## src/rtl/tilemap_loader_pkg.sv

```systemverilog
// Shared tilemap constants: tile codes, RLE word layout and the loader state encoding.
// The collision detector and background drawer import the tile codes from here as well.
package tilemap_loader_pkg;

    localparam logic [2:0] TILE_EMPTY = 3'd0;
    localparam logic [2:0] TILE_END   = 3'd7;

    localparam int RLE_CODE_HI = 7;
    localparam int RLE_CODE_LO = 5;
    localparam int RLE_LEN_HI  = 4;
    localparam int RLE_LEN_LO  = 0;

    localparam int RAM_AW = 15;

    typedef enum logic [2:0] {
        S_IDLE,
        S_FETCH,
        S_LATCH,
        S_WRITE,
        S_FILL,
        S_FINISH
    } loader_state_t;

    function automatic logic [2:0] rle_code(input logic [7:0] word);
        return word[RLE_CODE_HI:RLE_CODE_LO];
    endfunction

    function automatic logic [4:0] rle_len(input logic [7:0] word);
        return word[RLE_LEN_HI:RLE_LEN_LO];
    endfunction

endpackage

```

## src/rtl/tilemap_loader_if.sv

```systemverilog
// Control, level-ROM and tilemap-RAM write signals of the tilemap loader.
// The master side is the loader; the slave side is the system that starts it and hosts ROM/RAM.
interface tilemap_loader_if #(
    parameter int ROM_AW = 10
);
    import tilemap_loader_pkg::*;

    logic              start;
    logic [ROM_AW-1:0] rom_addr;
    logic [7:0]        rom_data;
    logic [RAM_AW-1:0] ram_address;
    logic [2:0]        ram_data;
    logic              ram_we;
    logic              busy;
    logic              done;
    logic              error;

    modport master (
        input  start, rom_data,
        output rom_addr, ram_address, ram_data, ram_we, busy, done, error
    );

    modport slave (
        output start, rom_data,
        input  rom_addr, ram_address, ram_data, ram_we, busy, done, error
    );

endinterface

```

## src/rtl/tilemap_loader_tile_address_counter.sv

```systemverilog
// Row-major tile walker: x/y counters with a registered linear RAM address and a last-tile flag.
// Readers of the tilemap can reuse it to scan the map in the same order the loader fills it.
module tile_address_counter
    import tilemap_loader_pkg::*;
#(
    parameter int TILEMAP_LENGTH = 100,
    parameter int TILEMAP_HEIGHT = 15
) (
    input  logic              clock,
    input  logic              resetn,
    input  logic              clear,
    input  logic              enable,
    output logic [RAM_AW-1:0] address,
    output logic              last
);

    localparam int TOTAL = TILEMAP_LENGTH * TILEMAP_HEIGHT;
    localparam int XW    = $clog2(TILEMAP_LENGTH);
    localparam int YW    = $clog2(TILEMAP_HEIGHT);

    logic [XW-1:0] tile_x, next_x;
    logic [YW-1:0] tile_y, next_y;

    always_comb begin
        next_x = tile_x + 1'b1;
        next_y = tile_y;
        if (tile_x == XW'(TILEMAP_LENGTH - 1)) begin
            next_x = '0;
            next_y = (tile_y == YW'(TILEMAP_HEIGHT - 1)) ? '0 : tile_y + 1'b1;
        end
    end

    always_ff @(posedge clock or negedge resetn) begin
        if (!resetn) begin
            tile_x  <= '0;
            tile_y  <= '0;
            address <= '0;
        end else if (clear) begin
            tile_x  <= '0;
            tile_y  <= '0;
            address <= '0;
        end else if (enable) begin
            tile_x  <= next_x;
            tile_y  <= next_y;
            address <= RAM_AW'(next_y) * RAM_AW'(TILEMAP_LENGTH) + RAM_AW'(next_x);
        end
    end

    assign last = (address == RAM_AW'(TOTAL - 1));

endmodule

```

## src/rtl/tilemap_loader.sv

```systemverilog
// Decodes a run-length-encoded level from the level ROM into the tilemap RAM, one tile per cycle.
// done pulses once every address 0..TOTAL-1 has been written; error flags overrun or ROM exhaustion.
module tilemap_loader
    import tilemap_loader_pkg::*;
#(
    parameter int TILEMAP_LENGTH = 100,
    parameter int TILEMAP_HEIGHT = 15,
    parameter int ROM_AW         = 10
) (
    input  logic               clock,
    input  logic               resetn,
    tilemap_loader_if.master   bus
);

    loader_state_t     state;
    logic [4:0]        run_cnt;
    logic              cnt_clear;
    logic              cnt_last;
    logic [RAM_AW-1:0] cnt_address;

    assign cnt_clear = (state == S_IDLE) && bus.start;

    // ram_we is high exactly in WRITE/FILL, so it doubles as the walker's step enable.
    tile_address_counter #(
        .TILEMAP_LENGTH (TILEMAP_LENGTH),
        .TILEMAP_HEIGHT (TILEMAP_HEIGHT)
    ) u_counter (
        .clock   (clock),
        .resetn  (resetn),
        .clear   (cnt_clear),
        .enable  (bus.ram_we),
        .address (cnt_address),
        .last    (cnt_last)
    );

    assign bus.ram_address = cnt_address;

    always_ff @(posedge clock or negedge resetn) begin
        if (!resetn) begin
            state        <= S_IDLE;
            run_cnt      <= '0;
            bus.rom_addr <= '0;
            bus.ram_data <= '0;
            bus.ram_we   <= 1'b0;
            bus.busy     <= 1'b0;
            bus.done     <= 1'b0;
            bus.error    <= 1'b0;
        end else begin
            bus.done <= 1'b0;
            case (state)
                S_IDLE: begin
                    if (bus.start) begin
                        state        <= S_FETCH;
                        bus.rom_addr <= '0;
                        bus.error    <= 1'b0;
                        bus.busy     <= 1'b1;
                    end
                end
                S_FETCH: state <= S_LATCH;
                S_LATCH: begin
                    run_cnt    <= rle_len(bus.rom_data);
                    bus.ram_we <= 1'b1;
                    if (rle_code(bus.rom_data) == TILE_END) begin
                        state        <= S_FILL;
                        bus.ram_data <= TILE_EMPTY;
                    end else begin
                        state        <= S_WRITE;
                        bus.ram_data <= rle_code(bus.rom_data);
                    end
                end
                S_WRITE: begin
                    run_cnt <= run_cnt - 1'b1;
                    // Map full wins over run end: a run still pending here is an overrun.
                    if (cnt_last) begin
                        state      <= S_FINISH;
                        bus.ram_we <= 1'b0;
                        bus.busy   <= 1'b0;
                        bus.done   <= 1'b1;
                        if (run_cnt != '0) bus.error <= 1'b1;
                    end else if (run_cnt == '0) begin
                        if (&bus.rom_addr) begin
                            state        <= S_FILL;
                            bus.error    <= 1'b1;
                            bus.ram_data <= TILE_EMPTY;
                        end else begin
                            state        <= S_FETCH;
                            bus.ram_we   <= 1'b0;
                            bus.rom_addr <= bus.rom_addr + 1'b1;
                        end
                    end
                end
                S_FILL: begin
                    if (cnt_last) begin
                        state      <= S_FINISH;
                        bus.ram_we <= 1'b0;
                        bus.busy   <= 1'b0;
                        bus.done   <= 1'b1;
                    end
                end
                S_FINISH: state <= S_IDLE;
                default:  state <= S_IDLE;
            endcase
        end
    end

endmodule

```

## src/flat_wrapper.sv

```systemverilog
// flat-port wrapper written by rule: the top's interface ports become plain ports
module tilemap_loader_flat import tilemap_loader_pkg::*;
#(
    parameter int TILEMAP_LENGTH = 100,
    parameter int TILEMAP_HEIGHT = 15,
    parameter int ROM_AW         = 10
)
  (clock, resetn, bus_start, bus_rom_data, bus_rom_addr, bus_ram_address, bus_ram_data, bus_ram_we, bus_busy, bus_done, bus_error);
  tilemap_loader_if #(.ROM_AW(ROM_AW)) bus_i ();
  input  logic clock;
  input  logic resetn;
  input wire logic [$bits(bus_i.start)-1:0] bus_start;
  input wire logic [$bits(bus_i.rom_data)-1:0] bus_rom_data;
  output wire logic [$bits(bus_i.rom_addr)-1:0] bus_rom_addr;
  output wire logic [$bits(bus_i.ram_address)-1:0] bus_ram_address;
  output wire logic [$bits(bus_i.ram_data)-1:0] bus_ram_data;
  output wire logic [$bits(bus_i.ram_we)-1:0] bus_ram_we;
  output wire logic [$bits(bus_i.busy)-1:0] bus_busy;
  output wire logic [$bits(bus_i.done)-1:0] bus_done;
  output wire logic [$bits(bus_i.error)-1:0] bus_error;
  assign bus_i.start = bus_start;
  assign bus_i.rom_data = bus_rom_data;
  assign bus_rom_addr = bus_i.rom_addr;
  assign bus_ram_address = bus_i.ram_address;
  assign bus_ram_data = bus_i.ram_data;
  assign bus_ram_we = bus_i.ram_we;
  assign bus_busy = bus_i.busy;
  assign bus_done = bus_i.done;
  assign bus_error = bus_i.error;
  tilemap_loader #(.TILEMAP_LENGTH(TILEMAP_LENGTH), .TILEMAP_HEIGHT(TILEMAP_HEIGHT), .ROM_AW(ROM_AW)) u_core (.clock(clock), .resetn(resetn), .bus(bus_i));
endmodule
```

## config.mk

```make
export PLATFORM = asap7
export DESIGN_NAME = tilemap_loader_flat
export DESIGN_NICKNAME = d
export VERILOG_FILES = /design/src/rtl/tilemap_loader_pkg.sv /design/src/rtl/tilemap_loader_if.sv /design/src/rtl/tilemap_loader_tile_address_counter.sv /design/src/rtl/tilemap_loader.sv /design/src/flat_wrapper.sv
export SDC_FILE = /design/constraint.sdc
export NUM_CORES = 1
export LEC_CHECK = 0
export BUFFER_PORTS_ARGS = -buffer_cell BUFx2_ASAP7_75t_R
export CORE_MARGIN = 2
export CORE_UTILIZATION = 30
export CORNER = BC
export CTS_CLUSTER_DIAMETER = 30
export CTS_CLUSTER_SIZE = 24
export DETAILED_ROUTE_END_ITERATION = 16
export PLACE_DENSITY = 0.57
export SYNTH_ARGS = -nofsm -noshare
export SYNTH_HDL_FRONTEND = slang
export SYNTH_HIERARCHICAL = 1
export SYNTH_MINIMUM_KEEP_SIZE = 0
export SYNTH_SLANG_ARGS = --single-unit
```

## constraint.sdc

```tcl
# times in ps, capacitances in fF
create_clock -name clock -period 475 [get_ports clock]
set_input_delay 0 -clock clock [delete_from_list [all_inputs] [get_ports clock]]
set_output_delay 0 -clock clock [all_outputs]
set_load 5 [all_outputs]
```

==> run summary, run 1 <==
die area = 273.8 um^2
Vias per Instance = 6.624
CTS Buf Count = 5
nets = 461
Multi-input gate area = 25.57 um^2
TritonCTS clock tree = done
CP endpoint kind = flip-flop
Yosys cell types = 47
worst endpoint required time = 505 ps
DRC = 0
Slew headroom = 0.5515
Synth top area share = 0.3612
final setup violation count = 0
pin count of the biggest net entering global routing = 24
Total Wirelength = 1.035 mm
post-layout util = 0.3643
IO Pins = 43
sequential share of the synthesized area = 0.3612
max_cap viols = 0
core area = 151.6 um^2
final antenna diode count = 0
Final Hold Viols = 0
clock latency on the worst-skew pair = 44 ps
Post-synth top flop = DFFASRHQNx1
worst hold slack = 0.1929 ps
Slew @ Worst Pin = 143.5 ps
htree depth = 2
share of post-route cells with drive strength above 1 = 0.3622
Leak Pwr = 27.63 nW
Max IR drop VDD = 3.271 mV
worst-path fanout max = 10
DR iter-0 viols = 63
status = finished clean
CTS resizes = 0
Post-CTS Setup Bufs = 0
global-route wire length before repair = 1.670 mm
CTS root buffer = BUFx4
CTS Buffer Depth = 2
number of global-route vias before repair = 3334
cell taking the most area after synthesis = DFFASRHQNx1
Routed wire per std cell = 1.917 um
total track usage = 0.04548
Post-DP HPWL = 767.3 um
sum of negative setup slack = 0 ps
Max Freq = 3034 MHz
port buffer count = 38
Via Count = 3577
Chip Width = 16.55 um
Synth area leaders = DFFASRHQNx1 36%, OA211x2 4.9%, INVx1 4.9%, AO21x1 4.6%, AND2x2 3.7%
Slew Limit Fails = 0
Yosys warning count = 34
Avg Inst Size Synth = 0.1338 um^2
M3 layer wire length in the routed design = 533 um
FFs w/ async S/R, synth = 1.000
Tcrit/Tclk final = 0.6938
Hold-fix buffers, CTS = 27
antenna violation net count after detailed routing = 0
Row Count = 45
RSZ-0062 raised after global routing = false
initial core utilization = 0.3116
Post-Syn Area = 47.23 um^2
Arr. time, crit path = 360 ps
FF+latch area = 17.06 um^2
WL M4 = 60 um
PD cells = 21200 nW/um^2
total global routing overflow = 0
synth-to-layout area growth = 16.92%
HP Class = input port to asynchronous set/reset pin
fin crit period = 329.6 ps
drt pass-1 iters = 3
RePlAce Congestion = 0.5468
M2 wire length = 418 um
die height = 16.55 um
clock sinks = 45
total power = 1.171 mW
clock skew = 2.564 ps
CTS clock-pin slew for the worst setup and hold paths = 22 ps
FF+latch count, synth = 45
cells after synthesis = 353
startpoint types = flip-flop
Fillers = 756
WS Path Type = flip-flop to flip-flop
## sequential cells by signal, summed over array words and instances (netlist names)
register / flops
u_core/u_counter/tile_x: 7
u_core/bus.busy: 1
u_core/bus.done: 1
u_core/bus.ram_data: 3
u_core/bus.ram_we: 1
u_core/state: 3
u_core/u_counter/address: 9
u_core/bus.rom_addr: 10
u_core/run_cnt: 5
u_core/u_counter/tile_y: 4
u_core/bus.error: 1
## final cells by class
cell class | count | area share
multi-input cells | 230 | 0.4632
flip-flops and latches | 45 | 0.3090
repair buffers | 65 | 0.08582
well taps | 90 | 0.04753
inverters | 53 | 0.04199
tie cells | 49 | 0.03882
clock buffers | 6 | 0.01056
clock inverters | 2 | 0.003169
## cell usage after synthesis, types with 2 or more instances
master	n
AND2x2	20
TIEHIx1	2
AOI21x1	6
AO32x1	7
DFFASRHQNx1	45
OAI22x1	5
OR3x1	11
AO21x1	25
BUFx6f	6
AND3x1	9
OR2x2	6
BUFx2	13
MAJx2	2
AO31x2	2
XNOR2x2	10
AOI211x1	2
AND5x1	4
NOR3x1	4
NAND3x1	2
INVx1	53
OA31x2	3
AO221x1	3
XOR2x2	2
AND4x1	5
NOR2x1	15
AO22x1	2
NAND2x1	20
OA211x2	20
OR5x1	3
OA21x2	15
OR4x1	9
OAI21x1	6
BUFx4f	2
## metrics by stage
| step | setup WS [ps] | instances | cell area, um^2 |
|---|---|---|---|
| after floorplan | 189.8 | 399 | 49.24 |
| after global routing | 139.9 | 540 | 55.21 |
| after CTS | 149.5 | 540 | 55.21 |
| after global placement | 156.6 | 505 | 52.49 |
| after detailed placement | 153.0 | 505 | 52.49 |
| final | 145.4 | 540 | 55.21 |
## power breakdown
part	total, mW	internal [mW]	switching, mW
clock network	0.0845	0.0310	0.0534
registers	0.317	0.226	0.0913
logic	0.769	0.399	0.370
total	1.17	0.656	0.515
## per-layer routing
metal	track usage	part of all wire
M5	0.008536	0.022
M2	0.09981	0.40
M4	0.01151	0.058
M6	0	0
M3	0.09828	0.51
M7	0	0
## kinds of logic (layout without fill, tap and decap cells)
logic type	count (synthesis)	in the layout	synth area share
adder cells (fa/ha/maj)	3	3	0.009880
buffers and inverters	75	126	0.09447
AO/OA/AOI/OAI	103	103	0.2609
XOR/XNOR	12	12	0.04075
AND/OR/NAND/NOR	112	112	0.2300
flip-flops	45	45	0.3612
other	3	49	0.002779
## cell usage in the layout (no fill, tap or decap), drive strengths merged, types with 3 or more instances in the layout
| master | count |
|---|---|
| BUF | 71 |
| INV | 55 |
| DFFASRHQN | 45 |
| TIEHI | 45 |
| AO21 | 26 |
| AND2 | 21 |
| NAND2 | 20 |
| OA211 | 20 |
| NOR2 | 15 |
| OA21 | 15 |
| OR3 | 12 |
| XNOR2 | 10 |
| AND3 | 10 |
| OR4 | 9 |
| AO32 | 8 |
| OR2 | 7 |
| AOI21 | 6 |
| OAI21 | 6 |
| AND4 | 5 |
| OAI22 | 5 |
| AND5 | 4 |
| NOR3 | 4 |
| TIELO | 4 |
| AO221 | 4 |
| OR5 | 3 |
| OA31 | 3 |
## critical path, stage by stage, from the launching register on
cell         delay, ps
DFFASRHQNx1         71
OR4x1               57
OR4x1               35
AO32x2              34
AND2x4              19
OR4x1               29
AO221x2             32
OR3x1               24
AOI221x1            12
## final timing paths
kind                                                             start                                        to  slack [ps]  cells past startpoint
worst min register to register             u_core/bus.busy$_DFFE_PN0P_               u_core/bus.busy$_DFFE_PN0P_          41                      1
worst max-delay path            u_core/u_counter/tile_x[0]$_DFFE_PN0P_  u_core/u_counter/address[10]$_DFFE_PN0P_         145                      8
worst max register to register  u_core/u_counter/tile_x[0]$_DFFE_PN0P_  u_core/u_counter/address[10]$_DFFE_PN0P_         145                      8
min in group clock                                     bus_rom_data[6]        u_core/bus.ram_data[0]$_DFFE_PN0P_           1                      5
worst min-delay path                                            resetn              u_core/bus.error$_DFFE_PN0P_         0.2                      4
max in group asynchronous                                       resetn        u_core/bus.rom_addr[8]$_DFFE_PN0P_         409                      5
No activity file was read; power rests on OpenSTA's default activity.
==> run 2, diff against run 1 <==
--- a/config.mk
+++ b/config.mk
@@ -5,6 +5,7 @@
 export SDC_FILE = /design/constraint.sdc
 export NUM_CORES = 1
 export LEC_CHECK = 0
+export ABC_AREA = 1
 export BUFFER_PORTS_ARGS = -buffer_cell BUFx2_ASAP7_75t_R
 export CORE_MARGIN = 2
 export CORE_UTILIZATION = 30
@@ -12,7 +13,7 @@
 export CTS_CLUSTER_DIAMETER = 30
 export CTS_CLUSTER_SIZE = 24
 export DETAILED_ROUTE_END_ITERATION = 16
-export PLACE_DENSITY = 0.57
+export PLACE_DENSITY = 0.58
 export SYNTH_ARGS = -nofsm -noshare
 export SYNTH_HDL_FRONTEND = slang
 export SYNTH_HIERARCHICAL = 1
==> constraint.sdc (replaced) <==
# times in ps, capacitances in fF
create_clock -name clock -period 280 [get_ports clock]
set_input_delay 0 -clock clock [delete_from_list [all_inputs] [get_ports clock]]
set_output_delay 0 -clock clock [all_outputs]
set_load 5 [all_outputs]
==> run 2 against run 1 <==
Compared with the run above: worst setup slack got worse by 140 ps; clock power rose by 80%; clock skew rose by 0.67 ps; power rose by 3.9%; cell count rose by 16%; synthesized area rose by 11%; design area rose by 13%; register-to-register slack got worse by 140 ps; sequential share of layout area fell by 3.7 points; synthesized cell count rose by 16%; combinational power fell by 3.5%; first-iteration DRC count rose by 3.2%.
==> run summary, run 2 <==
CTS root buffer = BUFx4
Int Pwr = 0.5995 mW (-8.6%)
max reg flops = 10 (unchanged)
clock latency on the worst-skew pair = 45 ps (about the same)
FF+latch count, synth = 45 (unchanged)
CTS clock-pin slew for the worst setup and hold paths = 21 ps (about the same)
worst endpoint required time = 311 ps (-194 ps)
Synth top area share = 0.3265 (-0.03468)
TritonCTS clock tree = done
worst-path fanout max = 7 (-3)
Largest regs = u_core/bus.rom_addr: 10 flops, u_core/u_counter/address: 9 flops, u_core/u_counter/tile_x: 7 flops
total track usage = 0.04596 (+0.0004773)
Leak Pwr = 33.34 nW (+21%)
synth-to-layout area growth = 19.90%
die height = 17.20 um (+3.9%)
sum of negative setup slack = 0 ps (unchanged)
DR iter-0 viols = 65 (+3.2%)
switch share = 0.5072 (+0.06751)
Top reg by flops = u_core/bus.rom_addr
RSZ-0062 raised after global routing = false
M2 wire length = 447 um (+6.9%)
Yosys cell types = 42 (-11%)
Slew headroom = 0.6182 (+0.06672)
Final Hold Viols = 0 (unchanged)
fin crit period = 270.9 ps (-58.68 ps)
Tcrit/Tclk final = 0.9675 (+0.2736)
Avg Inst Size Synth = 0.1274 um^2 (-4.8%)
cells after synthesis = 410 (+16%)
IO Pins = 43 (unchanged)
CTS Buffer Depth = 2 (unchanged)
Synth top cells by count = 64 x INVx1, 53 x NAND2x1, 45 x DFFASRHQNx1, 42 x OAI21x1, 32 x NOR2x1
DRC = 0 (unchanged)
Row Count = 48 (+6.7%)
Total Wirelength = 1.105 mm (+6.8%)
Slew Limit Fails = 0 (unchanged)
initial core utilization = 0.3072 (-0.004411)
Max Freq = 3692 MHz (+22%)
Slew @ Worst Pin = 122.2 ps (-21.35 ps)
sequential power share = 0.265 (-0.006)
clock skew = 3.239 ps (+0.6747 ps)
number of global-route vias before repair = 3608 (+8.2%)
Post-synth top flop = DFFASRHQNx1
Synth area leaders = DFFASRHQNx1 33%, OAI21x1 9.4%, NAND2x1 8.9%, AOI21x1 5.6%, INVx1 5.4%
Chip Width = 17.20 um (+3.9%)
most common cell after layout, fill and taps aside = BUFx2
PD cells = 19420 nW/um^2 (-8.4%)
final antenna diode count = 0 (unchanged)
port buffer count = 38 (unchanged)
drt pass-1 iters = 3 (unchanged)
share of post-route cells with drive strength above 1 = 0.2976 (-0.06467)
HP Class = input port to flip-flop
core area = 170.1 um^2 (+12%)
WL M4 = 71 um (+18%)
WS Path Type = flip-flop to flip-flop
htree depth = 2 (unchanged)
status = finished clean
pin count of the biggest net entering global routing = 33 (+38%)
sequential share of the synthesized area = 0.3265 (-0.03468)
Combinational Power Share = 0.610 (-0.047)
CTS Buf Count = 5 (unchanged)
Vias per Instance = 6.163 (-7.0%)
post-layout util = 0.3683 (+0.004003)
Arr. time, crit path = 302 ps (-57 ps)
net switching power = 0.6171 mW (+20%)
nets = 542 (+18%)
Max IR drop VDD = 5.265 mV (+61%)
Via Count = 3864 (+8.0%)
Routed wire per std cell = 1.762 um (-8.1%)
CP endpoint kind = flip-flop
FFs w/ async S/R, synth = 1.000 (unchanged)
final setup violation count = 0 (unchanged)
clock sinks = 45 (unchanged)
die area = 295.7 um^2 (+8.0%)
Post-Syn Area = 52.24 um^2 (+11%)
global-route wire length before repair = 1.795 mm (+7.5%)
final instance area = 62.64 um^2 (+13%)
total global routing overflow = 0 (unchanged)
RePlAce Congestion = 0.5611 (+2.6%)
Area after DPL = 59.65 um^2 (+14%)
M3 layer wire length in the routed design = 565 um (+6.0%)
max_cap viols = 0 (unchanged)
cell taking the most area after synthesis = DFFASRHQNx1
count leader, synth = INVx1
Post-DP HPWL = 851.8 um (+11%)
antenna violation net count after detailed routing = 0 (unchanged)
startpoint types = flip-flop
commonest cells after routing, fill and taps aside = 65 x BUFx2, 64 x INVx1, 53 x NAND2x1
clock power share = 0.125 (+0.053)
Yosys warning count = 34 (unchanged)
## run 2: final timing paths
kind,to,slack (ps),start,depth (start not counted)
max in group asynchronous,u_core/bus.rom_addr[9]$_DFFE_PN0P_,210,resetn,5
min,u_core/bus.ram_data[1]$_DFFE_PN0P_,3,bus_rom_data[6],6
max,u_core/u_counter/address[9]$_DFFE_PN0P_,9,u_core/u_counter/tile_x[1]$_DFFE_PN0P_,12
min in group asynchronous,u_core/u_counter/address[6]$_DFFE_PN0P_,8,resetn,4
min reg2reg,u_core/u_counter/address[6]$_DFFE_PN0P_,40,u_core/u_counter/address[6]$_DFFE_PN0P_,1
max reg2reg,u_core/u_counter/address[9]$_DFFE_PN0P_,9,u_core/u_counter/tile_x[1]$_DFFE_PN0P_,12
## run 2: timing repair
action / 4_1_cts / 5_1_grt
setup endpoints to repair: 0 / 2
resized for setup: 0 / 0
endpoints found under the hold margin: 56 / 0
setup buffers: 0 / 2
hold buffers: 27 / 0
## run 2: layout make-up
cell class                      instances  area [um^2]
Clock buffer                            6       0.6853
Clock inverter                          2       0.1604
Fill cell                             849        107.4
Inverter                               73        3.383
Multi-Input combinational cell        276        30.36
Sequential cell                        45        17.06
Tap cell                               96        2.799
Tie cell                               49        2.143
Timing Repair Buffer                   80        6.051
## run 2: metal layers
metal / vias up / GRT usage / part of all wire
M6: 0 / 0 / 0
M2: 2172 / 0.1025 / 0.40
M1: 1509 / - / -
M3: 159 / 0.09579 / 0.51
M7: - / 0 / 0
M4: 24 / 0.01414 / 0.064
M5: 0 / 0.009039 / 0.018
## run 2: stage by stage
| stage | worst slack (ps) | hold slack [ps] | power, mW | instances |
|---|---|---|---|---|
| 2_1_floorplan | 16.55 | -16.90 | 0.9683 | 456 |
| 5_1_grt | 0.4392 | 2.023 | 1.272 | 627 |
| 3_5_place_dp | 13.26 | 15.72 | 1.047 | 590 |
| 6_report | 9.114 | 2.864 | 1.217 | 627 |
| 4_1_cts | 10.23 | 0.4192 | 1.222 | 625 |
| 3_3_place_gp | 16.57 | 15.22 | 1.045 | 590 |
## run 2: cell families after synthesis
group	Yosys count	synth area share
XOR/XNOR	9	0.02791
buffers and inverters	86	0.08987
adder cells (fa/ha/maj)	2	0.006419
AND/OR/NAND/NOR	147	0.2858
other	3	0.002512
flip-flops	45	0.3265
AO/OA/AOI/OAI	118	0.2610
## run 2: power groups by stage
stage	Clock, mW	Sequential, mW	Combinational, mW
global route	0.164	0.327	0.781
global placement	0	0.329	0.715
floorplan	0	0.326	0.642
CTS	0.157	0.324	0.741
finish	0.152	0.323	0.742
detailed placement	0	0.330	0.716
## run 2: critical path: stages, from the launching register on
cell         delay, ps
DFFASRHQNx1         54
NOR2x2              14
NAND2x2             23
NOR2x2              25
NAND2x1             16
NAND2x1             20
NAND2x1             21
AOI21x1             13
OAI21x1             22
NAND2x2             13
NAND2x2             13
OAI21x1              9
OAI21x1             10
==> run 3, diff against run 2 <==
==> constraint.sdc (replaced) <==
# times in ps, capacitances in fF
create_clock -name clock -period 280 [get_ports clock]
set_input_delay 70 -clock clock [delete_from_list [all_inputs] [get_ports clock]]
set_output_delay 70 -clock clock [all_outputs]
set_load 5 [all_outputs]
==> run 3 against run 2 <==
Compared with the run above: fmax up 0.86%; design area down 2.3%; count of clock-buffer cells in the layout up 2; worst hold slack better by 34 ps; clock power up 18%; utilization down 0.83 points.
==> run summary, run 3 (synthesis gave the netlist of run 2 again) <==
clock skew = 2.461 ps (-0.7773 ps)
Top reg by flops = u_core/bus.rom_addr
startpoint types = flip-flop
final antenna diode count = 0 (unchanged)
CTS resizes = 0 (unchanged)
CTS Buf Count = 5 (unchanged)
total global routing overflow = 0 (unchanged)
Combinational Power Share = 0.594 (-0.016)
Routed wire per std cell = 1.773 um (+0.61%)
Slew headroom = 0.5188 (-0.09941)
TritonCTS clock tree = done
total track usage = 0.04440 (-0.001565)
placed cell count = 591 (+0.17%)
sequential power share = 0.261 (-0.004)
commonest cells after routing, fill and taps aside = 64 x INVx1, 53 x NAND2x1, 45 x DFFASRHQNx1, 45 x TIEHIx1, 42 x OAI21x1
Hold-fix buffers, CTS = 0 (-100%)
Tcrit/Tclk final = 0.9592 (-0.008264)
number of global-route vias before repair = 3419 (-5.2%)
Leak Pwr = 32.70 nW (-1.9%)
CP endpoint kind = flip-flop
Final Hold Viols = 0 (unchanged)
RePlAce Congestion = 0.5608 (about the same)
worst endpoint required time = 311 ps (about the same)
fin cells = 604 (-3.7%)
nets = 519 (-4.2%)
Slew Limit Fails = 0 (unchanged)
most common cell after layout, fill and taps aside = INVx1
Post-DP HPWL = 842.4 um (-1.1%)
max reg flops = 10 (unchanged)
Slew @ Worst Pin = 154.0 ps (+31.81 ps)
Total Wirelength = 1.071 mm (-3.1%)
Max Freq = 3723 MHz (+0.86%)
worst-path fanout max = 6 (-1)
switch share = 0.4921 (-0.01517)
synth-to-layout area growth = 17.19%
DR iter-0 viols = 40 (-38%)
DRC = 0 (unchanged)
core area = 170.1 um^2 (unchanged)
Int Pwr = 0.6293 mW (+5.0%)
Vias per Instance = 6.141 (-0.36%)
FF+latch area = 17.06 um^2 (unchanged)
pin count of the biggest net entering global routing = 46 (+39%)
IO Pins = 43 (unchanged)
Post-CTS Setup Bufs = 0 (unchanged)
share of post-route cells with drive strength above 1 = 0.2657 (-0.03180)
CTS clock-pin slew for the worst setup and hold paths = 20 ps (about the same)
Largest regs = u_core/bus.rom_addr: 10 flops, u_core/u_counter/address: 9 flops, u_core/u_counter/tile_x: 7 flops
status = finished clean
Fillers = 858 (+1.1%)
Arr. time, crit path = 299 ps (-3 ps)
sum of negative setup slack = 0 ps (unchanged)
clock latency on the worst-skew pair = 44 ps (about the same)
CTS root buffer = BUFx4
clock power share = 0.144 (+0.019)
worst-path cell chain = AND2x2, NAND2x2, NOR2x2, NAND2x1, NAND2x1, NAND2x1, AOI21x1, OAI21x1, NAND2x2, NAND2x2, OAI21x1, OAI21x1
port buffer count = 38 (unchanged)
HP Class = input port to flip-flop
fin crit period = 268.6 ps (-2.314 ps)
net switching power = 0.6096 mW (-1.2%)
final setup violation count = 0 (unchanged)
Via Count = 3709 (-4.0%)
Chip Width = 17.20 um (unchanged)
Max IR drop VDD = 6.377 mV (+21%)
WS Path Type = flip-flop to flip-flop
RSZ-0062 raised after global routing = false
PD cells = 20240 nW/um^2 (+4.2%)
Row Count = 48 (unchanged)
CP peak stage delay = 54 ps (about the same)
max_cap viols = 0 (unchanged)
die height = 17.20 um (unchanged)
antenna violation net count after detailed routing = 0 (unchanged)
CTS Buffer Depth = 2 (unchanged)
htree depth = 2 (unchanged)
Multi-input gate area = 30.36 um^2 (unchanged)
initial core utilization = 0.3072 (unchanged)
global-route wire length before repair = 1.729 mm (-3.7%)
clock sinks = 45 (unchanged)
drt pass-1 iters = 3 (unchanged)
slowest cell on the critical path = DFFASRHQNx1
die area = 295.7 um^2 (unchanged)
## run 3: cell count changes in the layout (fill, tap and decap cells not counted)
cell	change
BUFx2	-26
BUFx3	+4
BUFx12	+2
INVx4	-1
BUFx8	-1
INVx3	-1
## run 3: path summary, 6_finish.rpt
kind / from / endpoint / slack, ps / cells after the start
worst min register to register: u_core/bus.error$_DFFE_PN0P_ / u_core/bus.error$_DFFE_PN0P_ / 40 / 1
max in group asynchronous: resetn / u_core/u_counter/tile_x[2]$_DFFE_PN0P_ / 197 / 1
min in group asynchronous: resetn / u_core/bus.rom_addr[3]$_DFFE_PN0P_ / 55 / 1
worst min-delay path: bus_rom_data[0] / u_core/run_cnt[0]$_DFFE_PN0P_ / 37 / 3
worst max register to register: u_core/u_counter/tile_x[4]$_DFFE_PN0P_ / u_core/u_counter/address[9]$_DFFE_PN0P_ / 11 / 12
worst max-delay path: u_core/u_counter/tile_x[4]$_DFFE_PN0P_ / u_core/u_counter/address[9]$_DFFE_PN0P_ / 11 / 12
## run 3: cell type report
class | instances | area share
clock buffers | 8 | 0.01715
inverters | 73 | 0.05525
multi-input cells | 276 | 0.4958
flip-flops and latches | 45 | 0.2786
well taps | 96 | 0.04573
tie cells | 49 | 0.03501
repair buffers | 57 | 0.07240
## run 3: routing by layer
layer	track usage	vias to the layer above	share of wire	wire, um
M7	0	-	0	0
M4	0.01427	27	0.065	70
M1	-	1463	-	-
M3	0.08841	137	0.49	528
M2	0.1006	2082	0.41	442
M6	0	0	0	0
M5	0.01187	0	0.027	29
## run 3: power by group through the flow
stage	Combinational [mW]	Clock, mW	Sequential (mW)
floorplan	0.642	0	0.326
global placement	0.720	0	0.329
detailed placement	0.720	0	0.331
CTS	0.722	0.183	0.325
global route	0.774	0.191	0.328
finish	0.736	0.179	0.324
## run 3: critical path, delay by kind of cell (launching register included)
kind,cells,cell delay [ps]
compound gates,4,54
simple gates,8,143
flops,1,54
## run 3: per-stage QoR
step / cell area, um^2 / utilization / total power, mW / setup WS, ps / hold WS [ps]
2_1_floorplan: 54.25 / - / 0.9683 / 16.55 / 37.90
3_3_place_gp: 59.73 / 0.3513 / 1.049 / 16.75 / 39.72
3_5_place_dp: 59.73 / 0.3513 / 1.050 / 12.41 / 39.54
4_1_cts: 60.78 / 0.3574 / 1.230 / 8.883 / 35.44
5_1_grt: 61.22 / 0.3600 / 1.294 / 0.3911 / 35.28
6_report: 61.22 / 0.3600 / 1.239 / 11.43 / 37.18
